File: src/rtl/player_mover_pkg.sv
// Shared constants for the game controller: direction codes, grid geometry,
// colour codes and the player_mover state encoding.
package player_mover_pkg;

  localparam logic [3:0] DIR_UP    = 4'b1000;
  localparam logic [3:0] DIR_DOWN  = 4'b0100;
  localparam logic [3:0] DIR_LEFT  = 4'b0010;
  localparam logic [3:0] DIR_RIGHT = 4'b0001;

  localparam int TILE   = 5;
  localparam int GRID_W = 32;
  localparam int GRID_H = 24;

  localparam logic [2:0] COL_WALL   = 3'b111;
  localparam logic [2:0] COL_TRAP   = 3'b100;
  localparam logic [2:0] COL_GOAL   = 3'b010;
  localparam logic [2:0] COL_EMPTY  = 3'b000;
  localparam logic [2:0] COL_PLAYER = 3'b001;

  typedef enum logic [2:0] {
    ST_IDLE,
    ST_WAIT1,
    ST_WAIT2,
    ST_DECIDE,
    ST_ERASE,
    ST_MOVE,
    ST_DRAW
  } state_e;

  // Only a single pressed key counts as a direction; chords and no-key give 0.
  function automatic logic [3:0] valid_dir(input logic [3:0] keys);
    case (keys)
      DIR_UP, DIR_DOWN, DIR_LEFT, DIR_RIGHT: valid_dir = keys;
      default:                               valid_dir = 4'b0000;
    endcase
  endfunction

endpackage

File: src/rtl/player_mover_sprite_counter.sv
// Row-major 5x5 pixel scan (cx fastest) shared by the sprite erase and draw passes.
module sprite_counter
  import player_mover_pkg::*;
#(
  parameter int SPRITE = TILE
) (
  input  logic       clock,
  input  logic       resetn,
  input  logic       start,
  input  logic       clear,
  output logic [2:0] cx,
  output logic [2:0] cy,
  output logic       done
);

  localparam logic [2:0] LAST = 3'(SPRITE - 1);

  logic [2:0] cx_q, cx_d;
  logic [2:0] cy_q, cy_d;

  always_comb begin
    cx_d = cx_q;
    cy_d = cy_q;
    if (clear) begin
      cx_d = '0;
      cy_d = '0;
    end else if (start) begin
      if (cx_q == LAST) begin
        cx_d = '0;
        cy_d = (cy_q == LAST) ? 3'd0 : cy_q + 3'd1;
      end else begin
        cx_d = cx_q + 3'd1;
      end
    end
  end

  always_ff @(posedge clock) begin
    if (!resetn) begin
      cx_q <= '0;
      cy_q <= '0;
    end else begin
      cx_q <= cx_d;
      cy_q <= cy_d;
    end
  end

  assign cx   = cx_q;
  assign cy   = cy_q;
  assign done = start && !clear && (cx_q == LAST) && (cy_q == LAST);

endmodule

File: src/rtl/player_mover.sv
// Player movement stage: latches a one-hot key per frame, waits for the
// controller's stop verdict, then erases, moves and redraws the 5x5 sprite.
module player_mover
  import player_mover_pkg::*;
#(
  parameter logic [7:0] START_X    = 8'd75,
  parameter logic [6:0] START_Y    = 7'd100,
  parameter int         SPRITE     = TILE,
  parameter logic [7:0] MAX_X      = 8'(GRID_W * TILE - TILE),
  parameter logic [6:0] MAX_Y      = 7'(GRID_H * TILE - TILE),
  parameter logic [2:0] PLAYER_COL = COL_PLAYER,
  parameter logic [2:0] BG_COL     = COL_EMPTY
) (
  input  logic       clock,
  input  logic       resetn,
  input  logic       respawn,
  input  logic       enable,
  input  logic       frame_tick,
  input  logic [3:0] key_dir,
  input  logic       stop,
  output logic [3:0] direction,
  output logic [7:0] player_x,
  output logic [6:0] player_y,
  output logic [7:0] x_out,
  output logic [6:0] y_out,
  output logic [2:0] colour,
  output logic       plot,
  output logic       busy
);

  state_e     state_q, state_d;
  logic [3:0] dir_q, dir_d;
  logic [7:0] px_q, px_d;
  logic [6:0] py_q, py_d;
  logic       need_draw_q, need_draw_d;

  logic [3:0] direction_q;
  logic [7:0] x_out_q;
  logic [6:0] y_out_q;
  logic [2:0] colour_q;
  logic       plot_q;
  logic       busy_q;

  logic [2:0] cx, cy;
  logic       scan_done;
  logic       scanning;
  logic       blocked;

  assign scanning = (state_q == ST_ERASE) || (state_q == ST_DRAW);

  sprite_counter #(.SPRITE(SPRITE)) u_scan (
    .clock  (clock),
    .resetn (resetn),
    .start  (scanning),
    .clear  (respawn || !scanning),
    .cx     (cx),
    .cy     (cy),
    .done   (scan_done)
  );

  // A step that would leave the playfield is refused before anything is erased.
  always_comb begin
    blocked = 1'b1;
    case (dir_q)
      DIR_UP:    blocked = (py_q == 7'd0);
      DIR_DOWN:  blocked = (py_q >= MAX_Y);
      DIR_LEFT:  blocked = (px_q == 8'd0);
      DIR_RIGHT: blocked = (px_q >= MAX_X);
      default:   blocked = 1'b1;
    endcase
  end

  always_comb begin
    state_d     = state_q;
    dir_d       = dir_q;
    px_d        = px_q;
    py_d        = py_q;
    need_draw_d = need_draw_q;
    case (state_q)
      ST_IDLE: begin
        if (enable && need_draw_q) begin
          state_d = ST_DRAW;
        end else if (enable && frame_tick) begin
          dir_d   = valid_dir(key_dir);
          state_d = ST_WAIT1;
        end
      end
      ST_WAIT1:  state_d = ST_WAIT2;
      ST_WAIT2:  state_d = ST_DECIDE;
      ST_DECIDE: state_d = (stop || blocked) ? ST_IDLE : ST_ERASE;
      ST_ERASE:  if (scan_done) state_d = ST_MOVE;
      ST_MOVE: begin
        case (dir_q)
          DIR_UP:    py_d = py_q - 7'd1;
          DIR_DOWN:  py_d = py_q + 7'd1;
          DIR_LEFT:  px_d = px_q - 8'd1;
          DIR_RIGHT: px_d = px_q + 8'd1;
          default:   ;
        endcase
        state_d = ST_DRAW;
      end
      ST_DRAW: begin
        if (scan_done) begin
          need_draw_d = 1'b0;
          state_d     = ST_IDLE;
        end
      end
      default: state_d = ST_IDLE;
    endcase
  end

  // Outputs are registered from the current state, so each lags the state by one clock.
  always_ff @(posedge clock) begin
    if (!resetn || respawn) begin
      state_q     <= ST_IDLE;
      dir_q       <= '0;
      px_q        <= START_X;
      py_q        <= START_Y;
      need_draw_q <= 1'b1;
      direction_q <= '0;
      x_out_q     <= '0;
      y_out_q     <= '0;
      colour_q    <= '0;
      plot_q      <= 1'b0;
      busy_q      <= 1'b0;
    end else begin
      state_q     <= state_d;
      dir_q       <= dir_d;
      px_q        <= px_d;
      py_q        <= py_d;
      need_draw_q <= need_draw_d;
      direction_q <= (state_q == ST_IDLE || state_q == ST_DRAW) ? 4'b0000 : dir_q;
      plot_q      <= scanning;
      busy_q      <= (state_q != ST_IDLE);
      if (scanning) begin
        x_out_q  <= px_q + {5'd0, cx};
        y_out_q  <= py_q + {4'd0, cy};
        colour_q <= (state_q == ST_ERASE) ? BG_COL : PLAYER_COL;
      end
    end
  end

  assign direction = direction_q;
  assign player_x  = px_q;
  assign player_y  = py_q;
  assign x_out     = x_out_q;
  assign y_out     = y_out_q;
  assign colour    = colour_q;
  assign plot      = plot_q;
  assign busy      = busy_q;

endmodule

File: config.mk
export PLATFORM = asap7
export DESIGN_NAME = player_mover
export DESIGN_NICKNAME = d
export VERILOG_FILES = /design/src/rtl/player_mover_pkg.sv /design/src/rtl/player_mover_sprite_counter.sv /design/src/rtl/player_mover.sv
export SDC_FILE = /design/constraint.sdc
export NUM_CORES = 1
export LEC_CHECK = 0
export BUFFER_PORTS_ARGS = -buffer_cell BUFx2_ASAP7_75t_R
export CAP_MARGIN = 20
export CORE_MARGIN = 0.5
export CORE_UTILIZATION = 40
export CORNER = WC
export DETAILED_ROUTE_END_ITERATION = 12
export GPL_ROUTABILITY_DRIVEN = 0
export GPL_TIMING_DRIVEN = 0
export PLACE_DENSITY = 0.63
export RECOVER_POWER = 25
export SETUP_SLACK_MARGIN = 50.0
export SLEW_MARGIN = 0
export SYNTH_ARGS = -nofsm -noshare
export SYNTH_HDL_FRONTEND = slang
export SYNTH_SLANG_ARGS = --single-unit
File: constraint.sdc
# times in ps, capacitances in fF
create_clock -name clock -period 471 [get_ports clock]
set_clock_uncertainty 5 [all_clocks]
set_input_delay 70.65 -clock clock [delete_from_list [all_inputs] [get_ports clock]]
set_output_delay 70.65 -clock clock [all_outputs]
set_load 0.5 [all_outputs]
# Word level (Yosys, flattened, before mapping)
# Cells that the tools add are included.
dict set report totals {
  reg_bits 53
  elab_cells 85
}
dict set report op_classes {
  n_mux 13
  order_cmp 2
  n_eq_ne 19
  bitwise_logic 2
  n_reduce_logical 28
  n_addsub 8
}
# operator n
set ops {}
lappend ops {{$mux W3} 7}
lappend ops {{$pmux W3 S7} 1}
lappend ops {{$pmux W8 S2} 1}
lappend ops {{$eq A3 B3 Y1 const B} 5}
lappend ops {{$pmux W7 S2} 1}
lappend ops {{$add A8 B1 Y8 const B} 1}
lappend ops {{$add A8 B3 Y8} 1}
lappend ops {{$eq A4 B1 Y1 const B} 2}
lappend ops {{$eq A4 B2 Y1 const B} 2}
lappend ops {{$eq A4 B3 Y1 const B} 2}
lappend ops {{$eq A4 B4 Y1 const B} 2}
lappend ops {{$ge A8 B8 Y1 const B} 1}
lappend ops {{$logic_not A8 Y1} 1}
lappend ops {{$reduce_and A2 Y1} 4}
lappend ops {{$sub A8 B1 Y8 const B} 1}
lappend ops {{$add A7 B1 Y7 const B} 1}
lappend ops {{$add A7 B3 Y7} 1}
lappend ops {{$ge A7 B7 Y1 const B} 1}
lappend ops {{$logic_not A7 Y1} 1}
lappend ops {{$sub A7 B1 Y7 const B} 1}
lappend ops {{$add A3 B1 Y3 const B} 2}
lappend ops {{$eq A3 B2 Y1 const B} 2}
lappend ops {{$reduce_and A3 Y1} 2}
lappend ops {{$logic_and A1 B1 Y1} 5}
lappend ops {{other kinds (14)} 24}

# Depth between registers and ports, before layout
# Gate-level depths: netlist (run 1).
dict set report logic_depth {
  depth_word 10
  mapped_depth 11
  mapped_depth_nobuf 10
}

# Modules after synthesis
# From an unflattened synthesis (run 1), not the netlist that was laid out.
dict set report unflattened {
  hier_cells 397
  hier_area_um2 47.079
}
# module seq_area_each_um2 cells_per_inst area_each_um2 n_inst
set by_module_without_submodules {}
lappend by_module_without_submodules {player_mover 13.122 356 42.107 1}
lappend by_module_without_submodules {sprite_counter 1.750 41 4.972 1}

# Worst setup path after synthesis (run 1)
# No wires, ideal clock.
dict set report synth_path {
  kind {reg-to-reg}
  startpoint {reg px_q[1] (netlist: player_x[1])}
  endpoint {reg x_out_q[7] (netlist: x_out[7])}
  n_path_buf 1
  required_ps 457.5
  setup_slack_ps -59.2
  synth_period_minus_slack_ps 530.2
  path_stages_with_launch 11
  t_arrival_ps 516.7
  setup_ps 8.5
  path_cell_list {DFFHQNx1 > INVx1 > FAx1 > INVx1 > FAx1 > OR3x1 > OR2x2 > OR3x1 > AO21x1 > OA211x2 > BUFx2}
}
dict set report synth_via {
  elab_chain_len 1
}
# item line_no
set synth_lines {}
lappend synth_lines {{start: declaration} player_mover.sv:33} ;# logic [7:0] px_q, px_d;
lappend synth_lines {{start signal: assignment} player_mover.sv:129} ;# px_q <= px_d;
lappend synth_lines {{$add A8 B3 Y8} player_mover.sv:136} ;# x_out_q <= px_q + {5'd0, cx};
lappend synth_lines {{end signal: assignment} player_mover.sv:136}
lappend synth_lines {{end: declaration} player_mover.sv:38} ;# logic [7:0] x_out_q;
# Every way passes these cells.
# A chain may end at the register's enable or synchronous reset.

# Worst setup path after layout (run 1)
dict set report layout_path {
  startpoint {reg u_scan.cx_q[0] (netlist: u_scan.cx[0])}
  endpoint {reg x_out_q[7] (netlist: x_out[7])}
}
dict set report layout_via {
  elab_chain_len 1
}
# item line_no
set layout_lines {}
lappend layout_lines {{start: declaration} player_mover_sprite_counter.sv:18} ;# logic [2:0] cx_q, cx_d;
lappend layout_lines {{start signal: assignment} player_mover_sprite_counter.sv:39} ;# cx_q <= '0;
lappend layout_lines {{start signal: assignment} player_mover_sprite_counter.sv:42} ;# cx_q <= cx_d;
lappend layout_lines {{$add A8 B3 Y8} player_mover.sv:136}
# Every way passes these cells.

==> flow_metrics.py, run 1 <==
metrics = {
    "detailed_routing": {
        "firstDrtPassIters": 4,
        "wl_m3_um": 466,
        "wl_per_cell_um": 1.57,
        "routed-wl-m4_um": 51,
        "via_per_inst": 6.21,
        "drt_iter0_drc": 106,
        "wl_um": 903,
        "vias": 3563,
        "remaining_drc_errors": 0,
        "wirelength_m2_um": 362,
        "ant_nets": 0,
    },
    "flow_run": {
        "max-cap-violations": 0,
    },
    "place": {
        "dp_hpwl_um": 643,
        "pre_cts_ws_ps": -66.6,
        "io_buffers": 46,
        "dpl.cell_count": 517,
    },
    "status": {
        "violations": "negative setup slack",
        "outcome": "finished, violations left",
    },
    "floorplanning": {
        "design.core.area_um2": 113,
        "die_area_um2": 138,
        "dieWidth_um": 11.7,
        "die_h_um": 11.7,
        "ios": 49,
        "placementRows": 39,
        "initial_core_util_pct": 41.0,
    },
    "final_layout": {
        "syn2layout_area_growth_pct": 26.4,
        "seq_area_um2": 14.9,
        "drive_gt1_share_pct": 49.8,
        "multiInputGateArea_um2": 25.2,
        "final_nets": 511,
        "layoutNonFillerInstCount": 574,
        "final_common_cell": "BUFx2",
        "final_cell_mix": "102 x BUFx2, 52 x INVx1, 51 x DFFHQNx1",
        "antenna_cells": 0,
        "fillers": 610,
    },
    "logic_synthesis": {
        "yosysSeqAreaShare_pct": 32.2,
        "synth_area_leaders": "DFFHQNx1 32%, BUFx2 6.0%, OA211x2 5.6%",
        "yosys_register_bits": 51,
        "yosysTopAreaCell": "DFFHQNx1",
        "avgSynthCellArea_um2": 0.118,
        "synth_area_um2": 46.2,
        "ys_types": 32,
        "ys_warn_count": 1,
        "synth.top_cell.area_share_pct": 32.2,
        "synth_cells": 392,
    },
    "worst_setup_path": {
        "critical_path.slowest_cell": "DFFHQNx1",
        "worst-path-buf-inv": 3,
        "cp_max_fo": 4,
        "arrival_ps": 571,
        "worstPathCellList": "BUFx6f > NOR2x2 > FAx1 > INVx1 > FAx1 > OR3x1 > OR2x2 > OR3x1 > AO21x1 > OA211x2 > BUFx3",
        "endpoint_kind": "register",
        "regToRegSetupSlack_ps": -19,
        "worstRegToRegCells": 11,
        "timing.rr.start": "u_scan.cx[0]",
        "path_delay_family": "simple AND/OR/NAND/NOR gates",
        "critPathKind": "reg -> reg",
        "cpPeakStageDelay_ps": 87,
        "critPathLaunchType": "register",
        "reg2reg_to": "x_out[7]",
        "required_ps": 552,
        "startpoint": "u_scan.cx[0]",
    },
    "sta": {
        "setup_ws_ps": -19.2,
        "max_slew.worst_pin.slew_ps": 104,
        "period_share_pct": 104,
        "fmax_mhz": 2040,
        "max-slew-margin-rel_pct": 67.6,
        "setup_viol": 6,
        "finalCriticalPeriod_ps": 490,
        "rsz0062_at_grt": "yes",
        "hold_viol": 0,
        "maxSlewViolCount": 0,
        "hold_ws_ps": 36.1,
    },
    "clock_network": {
        "ctsRootBufferMaster": "BUFx4",
        "clkSinkCount": 51,
        "numCtsBuffers": 5,
        "cts_max_path_buffers": 2,
        "cts_tree": "done",
        "cts_hold_buf": 0,
        "clock_latency_ps": 86,
        "htreeDepth": 2,
        "clkTransAtPathRegs_ps": 44,
    },
    "global_routing": {
        "grt_pass1_vias": 3118,
        "grt_pass1_wl_mm": 1.44,
        "grt_max_degree": 16,
        "globalRouteTotalUtil_pct": 8.14,
        "gr-total-overflow": 0,
    },
    "power_and_ir_drop": {
        "internal-power_w": 0.000148,
        "power_density_nw_per_um2": 3300,
        "seq_power_share_pct": 53.6,
        "total_leakage_power_nw": 944,
        "ir_worst_vdd_mv": 1.49,
        "p_switching_w": 0.0000430,
        "clockPowerShare_pct": 35.5,
        "p_comb_share_pct": 10.9,
        "switching_share_pct": 22.3,
    },
    "min_path": {
        "min_path_cells": 3,
        "hold_class": "in -> reg",
        "min_from": "resetn",
        "whs_endpoint": "player_x[1]",
    },
}
cell families after synthesis:
| family | share of synthesized area (%) |
|---|---|
| simple gates | 25.9 |
| buf+inv | 13.9 |
| compound gates | 16.9 |
| flops | 32.2 |
| xor+xnor | 8.34 |
| fa+ha+maj | 2.65 |
| other cells | 0.0947 |
sequential cells by signal (all words and copies together), names as in the netlist:
register,flops
busy,1
colour,1
dir_q,4
direction,4
need_draw_q,1
player_x,8
player_y,7
plot,1
state_q,3
u_scan.cx,3
u_scan.cy,3
x_out,8
y_out,7
power groups by stage:
stage                     registers [W]   logic, W  clock network [W]
after global placement         0.000108  0.0000206                  0
after floorplan                0.000108  0.0000160                  0
after detailed placement       0.000108  0.0000206                  0
final                          0.000103  0.0000210          0.0000682
after CTS                      0.000103  0.0000211          0.0000695
after global routing           0.000103  0.0000222          0.0000720
cell type report:
type                    count  area share (%)
plain buffers              46            7.32
clock buffers               8            1.92
inverters                  61            4.92
multi-input cells         233            43.1
flip-flops and latches     51            25.5
well taps                  78            3.90
tie cells                   2           0.150
repair buffers             95            13.2
synthesized netlist by cell type:
cell type	n
AND2x2	24
AND3x1	13
AND3x2	1
AND4x1	8
AND5x1	4
AO21x1	28
AO221x1	3
AO31x2	1
AO32x1	1
AOI21x1	2
BUFx2	38
BUFx3	5
BUFx6f	3
DFFHQNx1	51
FAx1	6
INVx1	58
INVx3	2
INVx4	1
NAND2x1	26
NAND3x1	1
NOR2x1	12
NOR3x1	1
OA211x2	22
OA21x2	7
OAI21x1	9
OR2x2	4
OR3x1	25
OR4x1	8
OR5x1	3
TIELOx1	1
XNOR2x2	16
XOR2x2	8
routing by layer:
metal | GRT usage, % | share of wire (%)
M2 | 18.9 | 40
M3 | 16.6 | 52
M4 | 1.90 | 5.6
M5 | 2.33 | 2.5
M6 | 0 | 0
M7 | 0 | 0
worst max-delay path by stage:
| stage | slack [ps] | cells after the start | endpoint |
|---|---|---|---|
| 2_1_floorplan | -34 | 10 | x_out[7] |
| 3_3_place_gp | -60 | 10 | x_out[7] |
| 3_5_place_dp | -67 | 10 | x_out[7] |
| 4_1_cts | -36 | 11 | x_out[7] |
| 5_1_grt | -31 | 11 | x_out[7] |
| 6_report | -19 | 11 | x_out[7] |
repair_timing:
| item | in CTS | in global routing |
|---|---|---|
| gates cloned | 0 | 1 |
| pin swaps | 24 | 27 |
| resized for setup | 19 | 24 |
| setup endpoints to repair | 28 | 30 |
| setup buffers | 31 | 17 |
stage by stage:
step | TNS [ps] | utilization (%) | area (um2) | total power (W)
final | -63.6 | 51.8 | 58.3 | 0.000192
after global placement | -288 | 46.5 | 52.3 | 0.000128
after CTS | -114 | 50.1 | 56.4 | 0.000194
after detailed placement | -319 | 46.5 | 52.3 | 0.000128
after floorplan | -97.9 | - | 46.7 | 0.000123
after global routing | -175 | 51.8 | 58.3 | 0.000197
worst reg2reg max path: stages (launching register included):
cell	delay, ps
DFFHQNx1	87
BUFx6f	35
NOR2x2	18
FAx1	28
INVx1	27
FAx1	35
OR3x1	55
OR2x2	46
OR3x1	46
AO21x1	31
OA211x2	52
BUFx3	28
No activity file was read; power rests on OpenSTA's default activity.
==> inputs of run 2 (changes only) <==
Settings changed: ABC_AREA set to 1.
==> flow_metrics.py, run 2 <==
metrics = {
    "floorplanning": {
        "initial_core_util_pct": 40.5,
        "dieWidth_um": 12.2,
        "ios": 49,
        "die_h_um": 12.2,
        "design.core.area_um2": 123,
        "placementRows": 41,
        "die_area_um2": 148,
    },
    "detailed_routing": {
        "vias": 3844,
        "drt_iter0_drc": 66,
        "via_per_inst": 6.22,
        "firstDrtPassIters": 4,
        "wl_per_cell_um": 1.66,
        "wl_mm": 1.03,
        "remaining_drc_errors": 0,
        "ant_nets": 0,
    },
    "logic_synthesis": {
        "yosysSeqAreaShare_pct": 29.8,
        "synth.top_cell.area_share_pct": 29.8,
        "yosysTopAreaCell": "DFFHQNx1",
        "synth.most_common_cell": "INVx1",
        "synth-main-ff-cell": "DFFHQNx1",
        "yosys_register_bits": 51,
        "synth_cells": 412,
        "synth_area_leaders": "DFFHQNx1 30%, XOR2x2 6.8%, NOR2x1 5.3%",
        "ys_warn_count": 1,
        "avgSynthCellArea_um2": 0.121,
        "synth_common_cells": "59 x INVx1, 51 x DFFHQNx1, 30 x NOR2x1",
        "async_flop_share_pct": 0,
        "ys_types": 36,
        "synth_area_um2": 49.9,
    },
    "sta": {
        "rsz0062_at_grt": "yes",
        "hold_viol": 0,
        "period_share_pct": 104,
        "fmax_mhz": 2050,
        "finalCriticalPeriod_ps": 488,
        "max_slew.worst_pin.slew_ps": 113,
        "setup_ws_ps": -17.3,
        "maxSlewViolCount": 0,
        "max-slew-margin-rel_pct": 64.7,
        "setup_viol": 1,
    },
    "power_and_ir_drop": {
        "ir_worst_vdd_mv": 1.85,
        "power_density_nw_per_um2": 3160,
        "total_leakage_power_nw": 1040,
    },
    "place": {
        "dp_hpwl_um": 752,
        "place_area_um2": 55.7,
        "io_buffers": 46,
    },
    "clock_network": {
        "clkTransAtPathRegs_ps": 45,
        "ctsRootBufferMaster": "BUFx4",
        "cts_max_path_buffers": 2,
        "htreeDepth": 2,
        "cts_tree": "done",
        "clock_latency_ps": 86,
        "clkSinkCount": 51,
        "numCtsBuffers": 5,
    },
    "global_routing": {
        "grt_max_degree": 16,
        "gr-total-overflow": 0,
        "grt_pass1_vias": 3554,
        "grt_pass1_wl_mm": 1.68,
        "globalRouteTotalUtil_pct": 8.78,
    },
    "worst_setup_path": {
        "critPathKind": "reg -> reg",
        "arrival_ps": 551,
        "regToRegSetupSlack_ps": -17,
        "critPathLaunchType": "register",
        "cp_max_fo": 2,
        "required_ps": 534,
        "endpoint_kind": "register",
    },
    "final_layout": {
        "antenna_cells": 0,
        "syn2layout_area_growth_pct": 28.1,
        "fin_area_um2": 63.9,
        "fillers": 663,
        "drive_gt1_share_pct": 50.0,
        "final_common_cell": "BUFx2",
        "final_nets": 551,
        "final_cell_mix": "113 x BUFx2, 54 x INVx1, 49 x DFFHQNx1",
        "utilization_pct": 51.9,
    },
    "flow_run": {
        "max-cap-violations": 0,
    },
    "status": {
        "violations": "negative setup slack",
        "outcome": "finished, violations left",
    },
    "min_path": {
        "hold_class": "in -> reg",
    },
}
[run 2: final cells by class]
type / instances / area (um2) / share of cell area (%)
plain buffers: 28 / 2.17 / 3.40
clock buffers: 8 / 1.22 / 1.92
inverters: 69 / 3.43 / 5.36
multi-input cells: 263 / 30.1 / 47.1
flip-flops and latches: 51 / 14.9 / 23.3
well taps: 82 / 2.39 / 3.74
tie cells: 2 / 0.0875 / 0.137
repair buffers: 115 / 9.58 / 15.0
[run 2: cells by family (layout without fill, tap and decap cells)]
logic type	after synthesis	after routing	share of synthesized area [%]
AND/OR/NAND/NOR	124	124	25.1
AO/OA/AOI/OAI	108	108	23.7
buffers and inverters	97	220	10.8
flip-flops	51	51	29.8
XOR/XNOR	25	25	8.10
adder cells (fa/ha/maj)	6	6	2.46
other	1	2	0.0877
[run 2: critical path: stages (launching register included)]
cell and delay [ps]:
DFFHQNx1 84, BUFx3 34, NOR2x2 16, FAx1 34, INVx1 26, FAx1 46
NOR2x1 36, AND2x4 38, NAND2x2 17, NOR2x1 20, XOR2x2 51, OA211x2 38
BUFx3 24
[run 2: path summary, 6_finish.rpt]
path                      from          end  cells after the start
setup reg to reg  u_scan.cx[0]     x_out[7]                     12
setup / recovery  u_scan.cx[0]     x_out[7]                     12
hold reg to reg    need_draw_q  need_draw_q                      1
hold / removal         respawn   state_q[2]                      3
[run 2: per-stage QoR]
| stage | setup WS [ps] | total power, W | instances | setup TNS, ps | hold slack (ps) |
|---|---|---|---|---|---|
| 4_1_cts | -33.8 | 0.000202 | 602 | -33.8 | 15.8 |
| 2_1_floorplan | -40.0 | 0.000125 | 413 | -60.6 | 76.9 |
| 6_report | -17.3 | 0.000202 | 618 | -17.3 | 17.6 |
| 3_5_place_dp | -67.7 | 0.000130 | 541 | -188 | 82.3 |
| 3_3_place_gp | -65.7 | 0.000130 | 541 | -181 | 82.2 |
| 5_1_grt | -33.5 | 0.000207 | 618 | -36.5 | 17.0 |
[run 2: per-layer routing]
metal	routed length, um	up-vias	global-route usage, %
M3	526	197	18.7
M6	0	0	0
M4	69	37	1.40
M7	0	-	0
M2	404	2070	20.3
M5	26	0	2.22
M1	-	1540	-
[run 2: power breakdown]
part | switching [W] | total (W) | internal (W)
combinational | 0.0000120 | 0.0000237 | 0.0000109
clock | 0.0000333 | 0.0000737 | 0.0000403
sequential | 0.00000122 | 0.000104 | 0.000103
[run 2: repair_timing]
item / 4_1_cts / 5_1_grt
setup buffers: 53 / 16
hold buffers: 0 / 0
resized for setup: 32 / 25
setup endpoints to repair: 22 / 23
pin swaps: 27 / 28
==> inputs of run 3 (changes only) <==
Settings changed: PLACE_DENSITY 0.63 to 0.62, SYNTH_HIERARCHICAL set to 1, SYNTH_MINIMUM_KEEP_SIZE set to 0.
==> flow_metrics.py, run 3 <==
metrics = {
    "status": {
        "outcome": "finished, violations left",
        "violations": "negative setup slack",
    },
    "sta": {
        "maxSlewViolCount": 0,
        "period_share_pct": 102,
        "hold_ws_ps": 33.8,
        "rsz0062_at_grt": "yes",
        "fmax_mhz": 2070,
        "hold_viol": 0,
        "setup_ws_ps": -11.2,
        "finalCriticalPeriod_ps": 482,
        "max_slew.worst_pin.slew_ps": 133,
        "max-slew-margin-rel_pct": 58.5,
        "setup_viol": 4,
    },
    "detailed_routing": {
        "drt_iter0_drc": 44,
        "wl_per_cell_um": 1.64,
        "vias": 3844,
        "remaining_drc_errors": 0,
        "wl_mm": 1.03,
        "ant_nets": 0,
        "via_per_inst": 6.10,
        "firstDrtPassIters": 3,
    },
    "logic_synthesis": {
        "yosysSeqAreaShare_pct": 29.1,
        "synth.most_common_cell": "INVx1",
        "ys_types": 35,
        "ys_warn_count": 33,
        "synth_cells": 434,
        "synth_area_um2": 51.0,
        "yosysTopAreaCell": "DFFHQNx1",
        "avgSynthCellArea_um2": 0.118,
        "synth_area_leaders": "DFFHQNx1 29%, XOR2x2 6.6%, NAND2x1 6.5%",
        "async_flop_share_pct": 0,
        "synth-main-ff-cell": "DFFHQNx1",
        "synth_common_cells": "70 x INVx1, 51 x DFFHQNx1, 38 x NAND2x1",
        "synth.top_cell.area_share_pct": 29.1,
        "yosys_register_bits": 51,
    },
    "clock_network": {
        "cts_hold_buf": 0,
        "clkSinkCount": 51,
        "cts_tree": "done",
        "htreeDepth": 2,
        "cts_max_path_buffers": 2,
        "clock_latency_ps": 87,
        "numCtsBuffers": 5,
        "ctsRootBufferMaster": "BUFx4",
        "clkTransAtPathRegs_ps": 46,
    },
    "worst_setup_path": {
        "required_ps": 540,
        "critPathKind": "reg -> reg",
        "regToRegSetupSlack_ps": -11,
        "endpoint_kind": "register",
        "worstPathCellList": "INVx2 > AND2x4 > FAx1 > INVx1 > FAx1 > INVx1 > AND2x4 > INVx3 > NOR2x1 > XOR2x2 > OA211x2 > BUFx3",
        "cpPeakStageDelay_ps": 95,
        "path_delay_family": "buffers and inverters",
        "cp_max_fo": 4,
        "critical_path.slowest_cell": "DFFHQNx1",
        "arrival_ps": 551,
        "critPathLaunchType": "register",
        "worst-path-buf-inv": 5,
    },
    "power_and_ir_drop": {
        "power_density_nw_per_um2": 3160,
        "report.power.total_w": 0.000202,
        "total_leakage_power_nw": 1010,
        "ir_worst_vdd_mv": 1.82,
    },
    "place": {
        "pre_cts_ws_ps": -83.0,
        "dp_hpwl_um": 760,
        "io_buffers": 46,
        "place_area_um2": 57.1,
    },
    "global_routing": {
        "grt_pass1_vias": 3684,
        "grt_max_degree": 17,
        "gr-total-overflow": 0,
        "globalRouteTotalUtil_pct": 8.55,
        "grt_pass1_wl_mm": 1.67,
    },
    "final_layout": {
        "drive_gt1_share_pct": 44.0,
        "final_cell_mix": "101 x BUFx2, 62 x INVx1, 50 x DFFHQNx1",
        "antenna_cells": 0,
        "utilization_pct": 51.3,
        "syn2layout_area_growth_pct": 24.8,
        "fin_area_um2": 63.7,
        "final_common_cell": "BUFx2",
        "final_nets": 563,
    },
    "floorplanning": {
        "design.core.area_um2": 124,
        "dieWidth_um": 12.3,
        "ios": 49,
        "die_h_um": 12.3,
        "initial_core_util_pct": 41.1,
        "placementRows": 41,
        "die_area_um2": 151,
    },
    "flow_run": {
        "max-cap-violations": 0,
    },
    "min_path": {
        "hold_class": "in -> reg",
    },
}
-- run 3: cell types whose count changed after synthesis, moves of 4 or more --
cell	before	now
INVx4	0	4
NAND2x1	25	38
NAND2x2	9	2
OR3x1	3	15
INVx1	59	70
OAI21x1	20	16
AO21x1	25	32
AOI21x1	18	25
OA21x2	23	18
BUFx2	27	21
-- run 3: cells by family (layout without fill, tap and decap cells) --
kind of cell	after synthesis	in the layout	share of synthesized area, %
flip-flops	51	51	29.1
XOR/XNOR	27	27	8.54
adder cells (fa/ha/maj)	6	6	2.40
buffers and inverters	107	220	11.6
AO/OA/AOI/OAI	107	107	22.6
other	1	2	0.0857
AND/OR/NAND/NOR	135	135	25.7
-- run 3: cell type report --
type | count | area (um2)
Inverter | 83 | 4.11
Tap cell | 82 | 2.39
Clock inverter | 1 | 0.102
Tie cell | 2 | 0.0875
Sequential cell | 51 | 14.9
Multi-Input combinational cell | 275 | 30.6
Fill cell | 673 | 60.6
Buffer | 24 | 2.04
Timing Repair Buffer | 105 | 8.41
Clock buffer | 7 | 1.06
-- run 3: per-stage QoR --
stage | TNS, ps | cells
4_1_cts | -46.2 | 617
5_1_grt | -117 | 630
2_1_floorplan | -178 | 435
6_report | -25.3 | 630
3_3_place_gp | -394 | 563
3_5_place_dp | -424 | 563
-- run 3: repair_timing --
item | CTS | global route
endpoints found under the setup margin | 29 | 21
pin swaps | 24 | 22
gates resized for setup | 24 | 16
setup buffers | 46 | 13
-- run 3: power breakdown --
group / internal (W) / total, W / leakage (nW) / switching (W)
Sequential: 0.000103 / 0.000104 / 136 / 0.000000919
Clock: 0.0000359 / 0.0000714 / 21.8 / 0.0000355
Combinational: 0.0000121 / 0.0000264 / 853 / 0.0000135
Total: 0.000151 / 0.000202 / 1010 / 0.0000498
-- run 3: worst min-delay path: cells and delay by family --
family                 cells  cell delay (ps)
AO/OA/AOI/OAI              1               13
buffers and inverters      2               41
AND/OR/NAND/NOR            1               26
-- run 3: worst paths after layout --
path / to / startpoint / depth (start not counted)
hold reg to reg: y_out[2] / y_out[2] / 1
setup reg to reg: x_out[7] / u_scan/cx[0] / 12
setup / recovery: x_out[7] / u_scan/cx[0] / 12
hold / removal: dir_q[3] / key_dir[3] / 4
-- run 3: layer usage --
metal	routed length, um	share of wire [%]	up-vias	global-route usage, %
M1	-	-	1576	-
M2	437	42	2107	19.7
M3	519	50	130	18.1
M4	51	4.9	31	1.78
M5	23	2.2	0	1.83
M6	0	0	0	0
M7	0	0	-	0
